`src/rtl/hazard_scoreboard_pkg.sv`:
```
// Shared constants and timer helper for the hazard scoreboard.
// Build option: HAZARD_FORWARDING_EN adds a forwarding-ready timer per register.
package hazard_scoreboard_pkg;

    localparam int unsigned REG_ADDRESS_LEN     = 4;
    localparam int unsigned DEFAULT_MAX_LAT     = 3;
    localparam int unsigned DEFAULT_STALL_CNT_W = 16;

    // Widest timer the helper below supports; entries zero-extend into it.
    localparam int unsigned MAX_CNT_W = 8;

    // One edge of a countdown timer: decrement towards zero, or on load take the larger
    // of the new latency and the decremented value so a WAW never shortens the entry.
    function automatic logic [MAX_CNT_W-1:0] timer_next(
        input logic [MAX_CNT_W-1:0] cur,
        input logic                 load,
        input logic [MAX_CNT_W-1:0] val
    );
        logic [MAX_CNT_W-1:0] dec;
        dec = (cur == '0) ? '0 : cur - 1'b1;
        if (load && (val > dec)) begin
            return val;
        end
        return dec;
    endfunction

endpackage

```
`src/rtl/hazard_scoreboard_entry.sv`:
```
// Scoreboard entry for one architectural register: writeback countdown timer.
// Build option: HAZARD_FORWARDING_EN adds a second timer for forwarding readiness.
module hazard_scoreboard_entry
    import hazard_scoreboard_pkg::*;
#(
    parameter int unsigned CNT_W = 2
) (
    input  logic             clk_i,
    input  logic             rst_i,
    input  logic             load_i,
    input  logic [CNT_W-1:0] lat_i,
`ifdef HAZARD_FORWARDING_EN
    input  logic [CNT_W-1:0] fwd_lat_i,
`endif
    output logic             busy_o,
    output logic [CNT_W-1:0] chk_o
);

    logic [CNT_W-1:0] cnt_q, cnt_d;

    assign cnt_d  = CNT_W'(timer_next(MAX_CNT_W'(cnt_q), load_i, MAX_CNT_W'(lat_i)));
    assign busy_o = (cnt_q != '0);

    always_ff @(posedge clk_i or posedge rst_i) begin
        if (rst_i) begin
            cnt_q <= '0;
        end else begin
            cnt_q <= cnt_d;
        end
    end

`ifdef HAZARD_FORWARDING_EN
    logic [CNT_W-1:0] fcnt_q, fcnt_d;

    assign fcnt_d = CNT_W'(timer_next(MAX_CNT_W'(fcnt_q), load_i, MAX_CNT_W'(fwd_lat_i)));
    assign chk_o  = fcnt_q;

    always_ff @(posedge clk_i or posedge rst_i) begin
        if (rst_i) begin
            fcnt_q <= '0;
        end else begin
            fcnt_q <= fcnt_d;
        end
    end
`else
    assign chk_o = cnt_q;
`endif

endmodule

```
`src/rtl/hazard_scoreboard.sv`:
```
// Latency-tracking hazard scoreboard: per-register writeback timers, operand match, stall counter.
// Build option: HAZARD_FORWARDING_EN checks forwarding readiness instead of writeback.
module hazard_scoreboard
    import hazard_scoreboard_pkg::*;
#(
    parameter int unsigned REG_ADDR_W  = REG_ADDRESS_LEN,
    parameter int unsigned NUM_SRC     = 3,
    parameter int unsigned MAX_LAT     = DEFAULT_MAX_LAT,
    parameter int unsigned CNT_W       = $clog2(MAX_LAT + 1),
    parameter int unsigned STALL_CNT_W = DEFAULT_STALL_CNT_W
) (
    input  logic                          clk,
    input  logic                          rst,
    input  logic [NUM_SRC*REG_ADDR_W-1:0] src_addr,
    input  logic [NUM_SRC-1:0]            src_valid,
    input  logic                          issue_valid,
    input  logic                          issue_wb_en,
    input  logic [REG_ADDR_W-1:0]         issue_dest,
    input  logic [CNT_W-1:0]              issue_lat,
    input  logic [CNT_W-1:0]              issue_fwd_lat,
    input  logic                          flush,
    output logic                          hazard,
    output logic [(2**REG_ADDR_W)-1:0]    busy_mask,
    output logic [STALL_CNT_W-1:0]        stall_count
);

    localparam int unsigned NUM_REGS = 2 ** REG_ADDR_W;

    logic [CNT_W-1:0]       lat_clamp;
    logic [CNT_W-1:0]       chk [NUM_REGS];
    logic [NUM_SRC-1:0]     conflict;
    logic                   accept;
    logic [STALL_CNT_W-1:0] stall_q, stall_d;

    assign lat_clamp = (issue_lat > CNT_W'(MAX_LAT)) ? CNT_W'(MAX_LAT) : issue_lat;

`ifdef HAZARD_FORWARDING_EN
    logic [CNT_W-1:0] fwd_clamp;
    assign fwd_clamp = (issue_fwd_lat < lat_clamp) ? issue_fwd_lat : lat_clamp;
`else
    logic unused_fwd_lat;
    assign unused_fwd_lat = ^issue_fwd_lat;
`endif

    // Conflicts look only at stored timers, so a self-dependent issue sees the old entry.
    always_comb begin
        conflict = '0;
        for (int i = 0; i < int'(NUM_SRC); i++) begin
            conflict[i] = src_valid[i] && (chk[src_addr[i*REG_ADDR_W +: REG_ADDR_W]] != '0);
        end
    end

    assign hazard = issue_valid && !flush && (|conflict);
    assign accept = issue_valid && !flush && !hazard && issue_wb_en && (issue_lat != '0);

    for (genvar r = 0; r < NUM_REGS; r++) begin : g_entry
        hazard_scoreboard_entry #(
            .CNT_W (CNT_W)
        ) u_scoreboard_entry (
            .clk_i     (clk),
            .rst_i     (rst),
            .load_i    (accept && (issue_dest == REG_ADDR_W'(r))),
            .lat_i     (lat_clamp),
`ifdef HAZARD_FORWARDING_EN
            .fwd_lat_i (fwd_clamp),
`endif
            .busy_o    (busy_mask[r]),
            .chk_o     (chk[r])
        );
    end

    assign stall_d = (hazard && (stall_q != '1)) ? stall_q + 1'b1 : stall_q;

    always_ff @(posedge clk or posedge rst) begin
        if (rst) begin
            stall_q <= '0;
        end else begin
            stall_q <= stall_d;
        end
    end

    assign stall_count = stall_q;

endmodule

```
`config.mk`:
```
export PLATFORM = ihp-sg13g2
export DESIGN_NAME = hazard_scoreboard
export DESIGN_NICKNAME = d
export VERILOG_FILES = /design/src/rtl/hazard_scoreboard_pkg.sv /design/src/rtl/hazard_scoreboard_entry.sv /design/src/rtl/hazard_scoreboard.sv
export SDC_FILE = /design/constraint.sdc
export NUM_CORES = 1
export LEC_CHECK = 0
export BUFFER_PORTS_ARGS = -buffer_cell sg13g2_buf_2
export CAP_MARGIN = 10
export CELL_PAD_IN_SITES_DETAIL_PLACEMENT = 0
export CELL_PAD_IN_SITES_GLOBAL_PLACEMENT = 1
export CORE_MARGIN = 20
export CORE_UTILIZATION = 44
export DETAILED_ROUTE_END_ITERATION = 7
export HOLD_SLACK_MARGIN = 0.06
export PLACE_DENSITY = 0.88
export REMOVE_ABC_BUFFERS = 1
export SLEW_MARGIN = 25
export SYNTH_ARGS = -nofsm -noshare
export SYNTH_HDL_FRONTEND = slang
export SYNTH_SLANG_ARGS = --single-unit
```
`constraint.sdc`:
```
create_clock -name clk -period 1.65 [get_ports clk]
set_input_delay 0.33 -clock clk [delete_from_list [all_inputs] [get_ports clk]]
set_output_delay 0.33 -clock clk [all_outputs]
set_load 0.03 [all_outputs]
```
==> key figures, run 1 <==
Floorplan
  – Die area: roughly 0.023 mm2
  – # Taps: 0
  – IO Pins: ~60
  – Die W: roughly 150 um
  – Die height: approximately 150 um
  – Initial Utilization: 0.456
  – Core area: about 0.012 mm2
  – Core Rows: 29

Route
  – Antenna Nets Post-Route: 0
  – First-pass DRT Iterations: 4
  – Wire per inst: roughly 25 um
  – Avg Vias per Cell: slightly above 6
  – # DRC: 0
  – Initial DRC count: between 150 and 200
  – WL final: approximately 12 mm
  – Via count: approximately 2900

Placement
  – Pre-CTS setup slack: -0.205 ns
  – Post-detail-place hpwl: 9.52 mm
  – Routability cong.: 0.510
  – # port buffers: between 50 and 60

Timing
  – Final hold viol count: 0
  – Fmax: about 0.59 GHz
  – Max Slew Vio Count: 0
  – Slew headroom: 0.856
  – Minimum clock period: approximately 1.7 ns
  – Worst setup margin: -0.0358 ns
  – Pins over their fanout limit: 0
  – RSZ-0062 raised after global routing: yes
  – Hold WS: around 0.30 ns
  – Final worst-path cycle share: 1.02
  – Final Skew: about 0.0036 ns
  – Setup-failing EPs final: 1
  – Worst slew pin tran: ~0.36 ns

Final layout
  – Ant. Diodes: 0
  – P&R area growth vs syn: 19.0%
  – Share of cells above drive strength 1: 0.255
  – Number of nets in the layout: slightly above 500
  – Fin util: 0.542

Critical path
  – Arr. time, crit path: roughly 1.4 ns
  – CP Data Required Time: around 1.3 ns
  – Critical path fanouts, max: 4
  – Kind of critical path: reg -> out
  – Worst Setup End Kind: primary output
  – Critical path launch point type: register

Power
  – Peak VDD IR: around 3600 uV
  – Pwr/cell area: 374 mW/mm2
  – Pleak: roughly 390 nW

Outcome
  – Failing checks: setup timing
  – Status: finished, violations left

Global route
  – Grt ovf: 0
  – Number of global-route vias before repair: just under 3000
  – First-pass GRT wire length: around 19 mm
  – GR Util All Layers: 0.0695
  – Antenna violations before repair: 0
  – Pin count of the biggest net entering global routing: 9

Synth
  – Cells after synthesis: about 380
  – Synth warn: 1
  – Synth area leaders: dfrbpq_1 42%, o21ai_1 12%, inv_1 4.4%, mux4_1 4.1%, nand3_1 4.0%
  – Top_reg_cell synth: dfrbpq_1
  – Sequential fraction of the synthesis area: 0.419
  – Synth top area share: 0.419
  – Mapped Avg Cell Area: about 15 um2
  – Synth area leader: dfrbpq_1
  – Number of synthesized register bits: 48
  – Synthesized area: roughly 0.0056 mm2
  – Netlist cell types: 29

Job
  – Number of max-cap violations: 0

CTS
  – Clock sinks: 48
  – Worst skew pair latency: 0.24 ns
  – CTS H-tree depth: 3
  – Root Buffer Master: buf_4
  – Cts bufs inserted: 9
  – Clock buffer depth: 2
  – CTS tree: built
  – Clock Pin Slew Worst Setup and Hold Paths: 0.05 ns
  – Hold buffers post-CTS: 0

Hold path
  – Tightest Hold Check Type: reg -> reg
[critical path, cell delays in order (launching register included)]
cell      delay (ns)
dfrbpq_2        0.20
nor2_2          0.12
mux4_1          0.19
nand3_1         0.07
and4_1          0.09
a22oi_1         0.14
and2_2          0.18
nor2_2          0.04
buf_8           0.08
[layout make-up]
cell class / instances / area, um2
fill: 716 / 5640
timing repair buffer: 127 / 1200
clock buffer: 9 / 131
multi-input combinational: 254 / 2720
sequential: 48 / 2380
inverter: 45 / 245
[flip-flops by register name, summed over array words and instances, names as in the netlist]
name / count
g_entry.u_scoreboard_entry.chk_o: 32
stall_count: 16
[cell usage in the layout, fill, tap and decap left out]
cell      count
o21ai_1      73
buf_2        62
buf_1        51
inv_1        45
dfrbpq_1     33
nand3_1      25
nor2_1       24
nand2_1      20
buf_4        18
nor2_2       17
dfrbpq_2     15
nand4_1      13
mux2_1       12
and2_1       11
xnor2_1       9
nor3_1        8
and3_1        7
mux4_1        6
and4_1        5
a22oi_1       5
buf_8         4
nand2b_1      3
nor2b_1       3
a21o_1        2
nor3_2        2
a21oi_1       2
and2_2        2
a221oi_1      1
nand3b_1      1
or4_1         1
a21oi_2       1
nand2_2       1
buf_16        1
[worst paths after layout]
check | from | to | slack [ns] | depth (start not counted)
worst max-delay path | g_entry[10].u_scoreboard_entry.chk_o[1]$_DFF_PP0_ | hazard | -0.04 | 8
worst min-delay path | stall_count[7]$_DFFE_PP0P_ | stall_count[7]$_DFFE_PP0P_ | 0.30 | 1
worst max register to register | g_entry[10].u_scoreboard_entry.chk_o[1]$_DFF_PP0_ | g_entry[9].u_scoreboard_entry.chk_o[0]$_DFF_PP0_ | 0 | 11
worst min register to register | stall_count[7]$_DFFE_PP0P_ | stall_count[7]$_DFFE_PP0P_ | 0.30 | 1
max in group asynchronous | rst | stall_count[10]$_DFFE_PP0P_ | 0.74 | 4
min in group asynchronous | rst | g_entry[14].u_scoreboard_entry.chk_o[1]$_DFF_PP0_ | 0.46 | 2
[layer usage]
layer,vias up,routed length (um),GRT usage
Metal1,1537,-,-
Metal2,1311,6380,0.175
Metal3,77,5270,0.110
Metal4,0,445,0
Metal5,-,0,0
[synth_stat cells, types with 4 or more instances]
cell / n
a22oi_1: 5
and2_1: 12
and3_1: 7
and4_1: 5
buf_1: 20
buf_2: 4
buf_8: 5
dfrbpq_1: 48
inv_1: 45
mux2_1: 12
mux4_1: 6
nand2_1: 21
nand3_1: 25
nand4_1: 13
nor2_1: 28
nor2_2: 13
nor3_1: 9
o21ai_1: 73
xnor2_1: 9
[stage by stage]
step | power (mW) | TNS, ns | cells | instance area (um2)
after global placement | 2.03 | -2.48 | 447 | 6240
after detailed placement | 2.04 | -4.39 | 447 | 6240
after global routing | 2.59 | -1.01 | 483 | 6680
final | 2.50 | -0.0358 | 483 | 6680
after floorplan | 1.86 | -8.65 | 347 | 5280
after CTS | 2.49 | -0.0417 | 472 | 6540
[cell families (layout without fill, tap and decap cells)]
kind of cell,Yosys count,count (layout),synth area share
buf+inv,76,181,0.102
mux,18,18,0.0795
flops,48,48,0.419
simple gates,143,143,0.236
xor+xnor,9,9,0.0233
compound gates,84,84,0.140
[report_power, final]
part	total, mW	internal [mW]	switching [mW]
clock	0.454	0.201	0.253
sequential	1.66	1.63	0.0230
combinational	0.389	0.175	0.214
[repair_timing]
| item | 4_1_cts | 5_1_grt |
|---|---|---|
| setup buffers | 16 | 12 |
| setup endpoints to repair | 25 | 29 |
| gates resized for setup | 17 | 15 |
| pin swaps | 18 | 15 |
Power figures use the tool's default switching activity.
==> run 2, diff against run 1 <==
- CORE_ASPECT_RATIO: not set -> 0.5
- CORE_MARGIN: 20 -> 24
- SKIP_CTS_REPAIR_TIMING: not set -> 1
==> run 2 against run 1 <==
- the run still ends with setup timing unresolved
- sequential power about the same
- clock-buffer cell count stayed put
- final area rose by 4.5%
- utilization is 3.7 points higher
- combinational power increased by 2%
- via count is 1.7% higher
- worst hold slack got worse by 0.0049 ns
- wire length grew 0.99%
- critical path type is now in -> out
- critical endpoint unchanged
==> key figures, run 2 (same netlist as run 1, synthesis figures left out) <==
Critical path
  – Slowest-stage cell, CP: and4_1
  – Worst path bufs/invs: 3 (+2)
  – Arr. time, crit path: 1.38 ns (+0.02 ns)
  – Worst Setup End Kind: primary output
  – Critical path launch point type: input pin
  – Kind of critical path: in -> out
  – FF-to-FF setup slack: -0.01 ns (about the same)
  – Max incr delay on CP: 0.16 ns (-0.04 ns)
  – CP Launch Point: src_addr[4]
  – CP delay by family, top: simple AND/OR/NAND/NOR gates
  – Critical path fanouts, max: 5 (+1)
  – RR Startpoint: g_entry[10].u_scoreboard_entry.chk_o[0]$_DFF_PP0_
  – CP cell instances: buf_2 -> buf_8 -> mux2_1 -> a22oi_1 -> and4_1 -> a22oi_1 -> and2_1 -> nor2_2 -> buf_8
  – CP Data Required Time: 1.32 ns (about the same)

Timing
  – Max Slew Vio Count: 0 (unchanged)
  – Worst slew pin tran: 0.445 ns (+0.0846 ns)
  – Hold WS: 0.292 ns (-0.00489 ns)
  – Pins over their fanout limit: 0 (unchanged)
  – Worst setup margin: -0.0580 ns (-0.0222 ns)
  – Final hold viol count: 0 (unchanged)
  – RSZ-0062 raised after global routing: yes
  – Fin Setup TNS: -0.0688 ns (-0.0330 ns)
  – Setup-failing EPs final: 2 (+1)
  – Slew headroom: 0.823 (-0.0337)
  – Final worst-path cycle share: 1.04 (+0.0135)
  – Minimum clock period: 1.71 ns (+0.0222 ns)
  – Fmax: 0.585 GHz (-1.3%)
  – Final Skew: 0.00249 ns (-0.00106 ns)

CTS
  – CTS H-tree depth: 3 (unchanged)
  – Clock sinks: 48 (unchanged)
  – Clock buffer depth: 2 (unchanged)
  – Worst skew pair latency: 0.18 ns (-0.06 ns)
  – Root Buffer Master: buf_8
  – Clock Pin Slew Worst Setup and Hold Paths: 0.03 ns (-0.02 ns)
  – CTS tree: built
  – Cts bufs inserted: 9 (unchanged)

Floorplan
  – Initial Utilization: 0.466 (+0.0100)
  – Core Rows: 20 (-31%)
  – Die area: 0.0266 mm2 (+14%)
  – # Taps: 0 (unchanged)
  – IO Pins: 61 (unchanged)
  – Core area: 0.0120 mm2 (-2.2%)
  – Die W: 208 um (+36%)
  – Die height: 128 um (-16%)

Placement
  – Post-place instance area: 0.00653 mm2 (+4.6%)
  – Placed Cells incl. Taps: 491 (+9.8%)
  – Routability cong.: 0.534 (+4.6%)
  – Post-detail-place hpwl: 9.89 mm (+3.9%)
  – # port buffers: 58 (unchanged)

Power
  – Pleak: 358 nW (-7.2%)
  – Peak VDD IR: 10100 uV (+180%)
  – Pwr/cell area: 392 mW/mm2 (+4.6%)

Final layout
  – Share of cells above drive strength 1: 0.231 (-0.0234)
  – Fin util: 0.579 (+0.0371)
  – P&R area growth vs syn: 24.4%
  – Most frequent cells in the layout: 82 x buf_1, 73 x o21ai_1, 70 x buf_2
  – Fillcell total: 673 (-6.0%)
  – Final instance area: 0.00698 mm2 (+4.5%)
  – Commonest non-fill, non-tap cell in the layout: buf_1
  – Ant. Diodes: 0 (unchanged)
  – Final std cells w/o fill: 519 (+7.5%)
  – Number of nets in the layout: 549 (+7.0%)
  – Max FFs per register: 32 (unchanged)

Global route
  – Antenna violations before repair: 0 (unchanged)
  – First-pass GRT wire length: 18.9 mm (+1.5%)
  – Grt ovf: 0 (unchanged)
  – GR Util All Layers: 0.0621 (-0.00743)
  – Pin count of the biggest net entering global routing: 9 (unchanged)
  – Number of global-route vias before repair: 3103 (+7.6%)

Outcome
  – Failing checks: setup timing
  – Status: finished, violations left

Route
  – Max Used Layer: Metal4
  – # DRC: 0 (unchanged)
  – Metal4 wire len: 153 um (-66%)
  – Antenna Nets Post-Route: 0 (unchanged)
  – Metal2 wire length: 5.92 mm (-7.2%)
  – First-pass DRT Iterations: 4 (unchanged)
  – Initial DRC count: 202 (+10%)
  – Avg Vias per Cell: 5.73 (-5.3%)
  – Wire length on Metal3: 6.14 mm (+16%)
  – Wire per inst: 23.5 um (-6.0%)
  – Via count: 2976 (+1.7%)
  – WL final: 12.2 mm (+0.99%)

Job
  – Number of max-cap violations: 0 (unchanged)

Hold path
  – Hold Path Origin: stall_count[6]$_DFFE_PP0P_
  – Tightest Hold Check Type: reg -> reg
## run 2: cell type report
class | instances | area, um2 | share of cell area
repair buffers | 163 | 1440 | 0.207
multi-input cells | 254 | 2710 | 0.388
flip-flops and latches | 48 | 2370 | 0.339
inverters | 45 | 245 | 0.0351
clock buffers | 9 | 212 | 0.0304
## run 2: worst register-to-register path, stage by stage (launching register included)
cell and delay, ns:
dfrbpq_1 0.18, nor2_2 0.13, mux4_1 0.20, nand3_1 0.08
and4_1 0.10, a22oi_1 0.21, and2_1 0.17, buf_2 0.11
nand4_1 0.13, buf_4 0.12, o21ai_1 0.10
## run 2: worst paths after layout
| kind | cells past startpoint | endpoint |
|---|---|---|
| worst max-delay path | 9 | hazard |
| worst min-delay path | 1 | stall_count[6]$_DFFE_PP0P_ |
| worst max register to register | 10 | g_entry[9].u_scoreboard_entry.chk_o[0]$_DFF_PP0_ |
| worst min register to register | 1 | stall_count[6]$_DFFE_PP0P_ |
| max in group asynchronous | 4 | stall_count[6]$_DFFE_PP0P_ |
| min in group asynchronous | 2 | g_entry[9].u_scoreboard_entry.chk_o[0]$_DFF_PP0_ |
## run 2: report_power, final
part	switching, mW	internal [mW]
logic	0.218	0.178
clock network	0.273	0.400
registers	0.0255	1.64
## run 2: through the flow
stage | setup WS, ns | total power [mW]
5_1_grt | -0.211 | 2.83
6_report | -0.0580 | 2.73
3_5_place_dp | -0.207 | 2.05
3_3_place_gp | -0.172 | 2.04
2_1_floorplan | -0.311 | 1.86
4_1_cts | -0.156 | 2.72
## run 2: metal layers
layer / up-vias / track usage
Metal1: 1605 / -
Metal2: 1335 / 0.140
Metal3: 36 / 0.111
Metal4: 0 / 0.000512
Metal5: - / 0
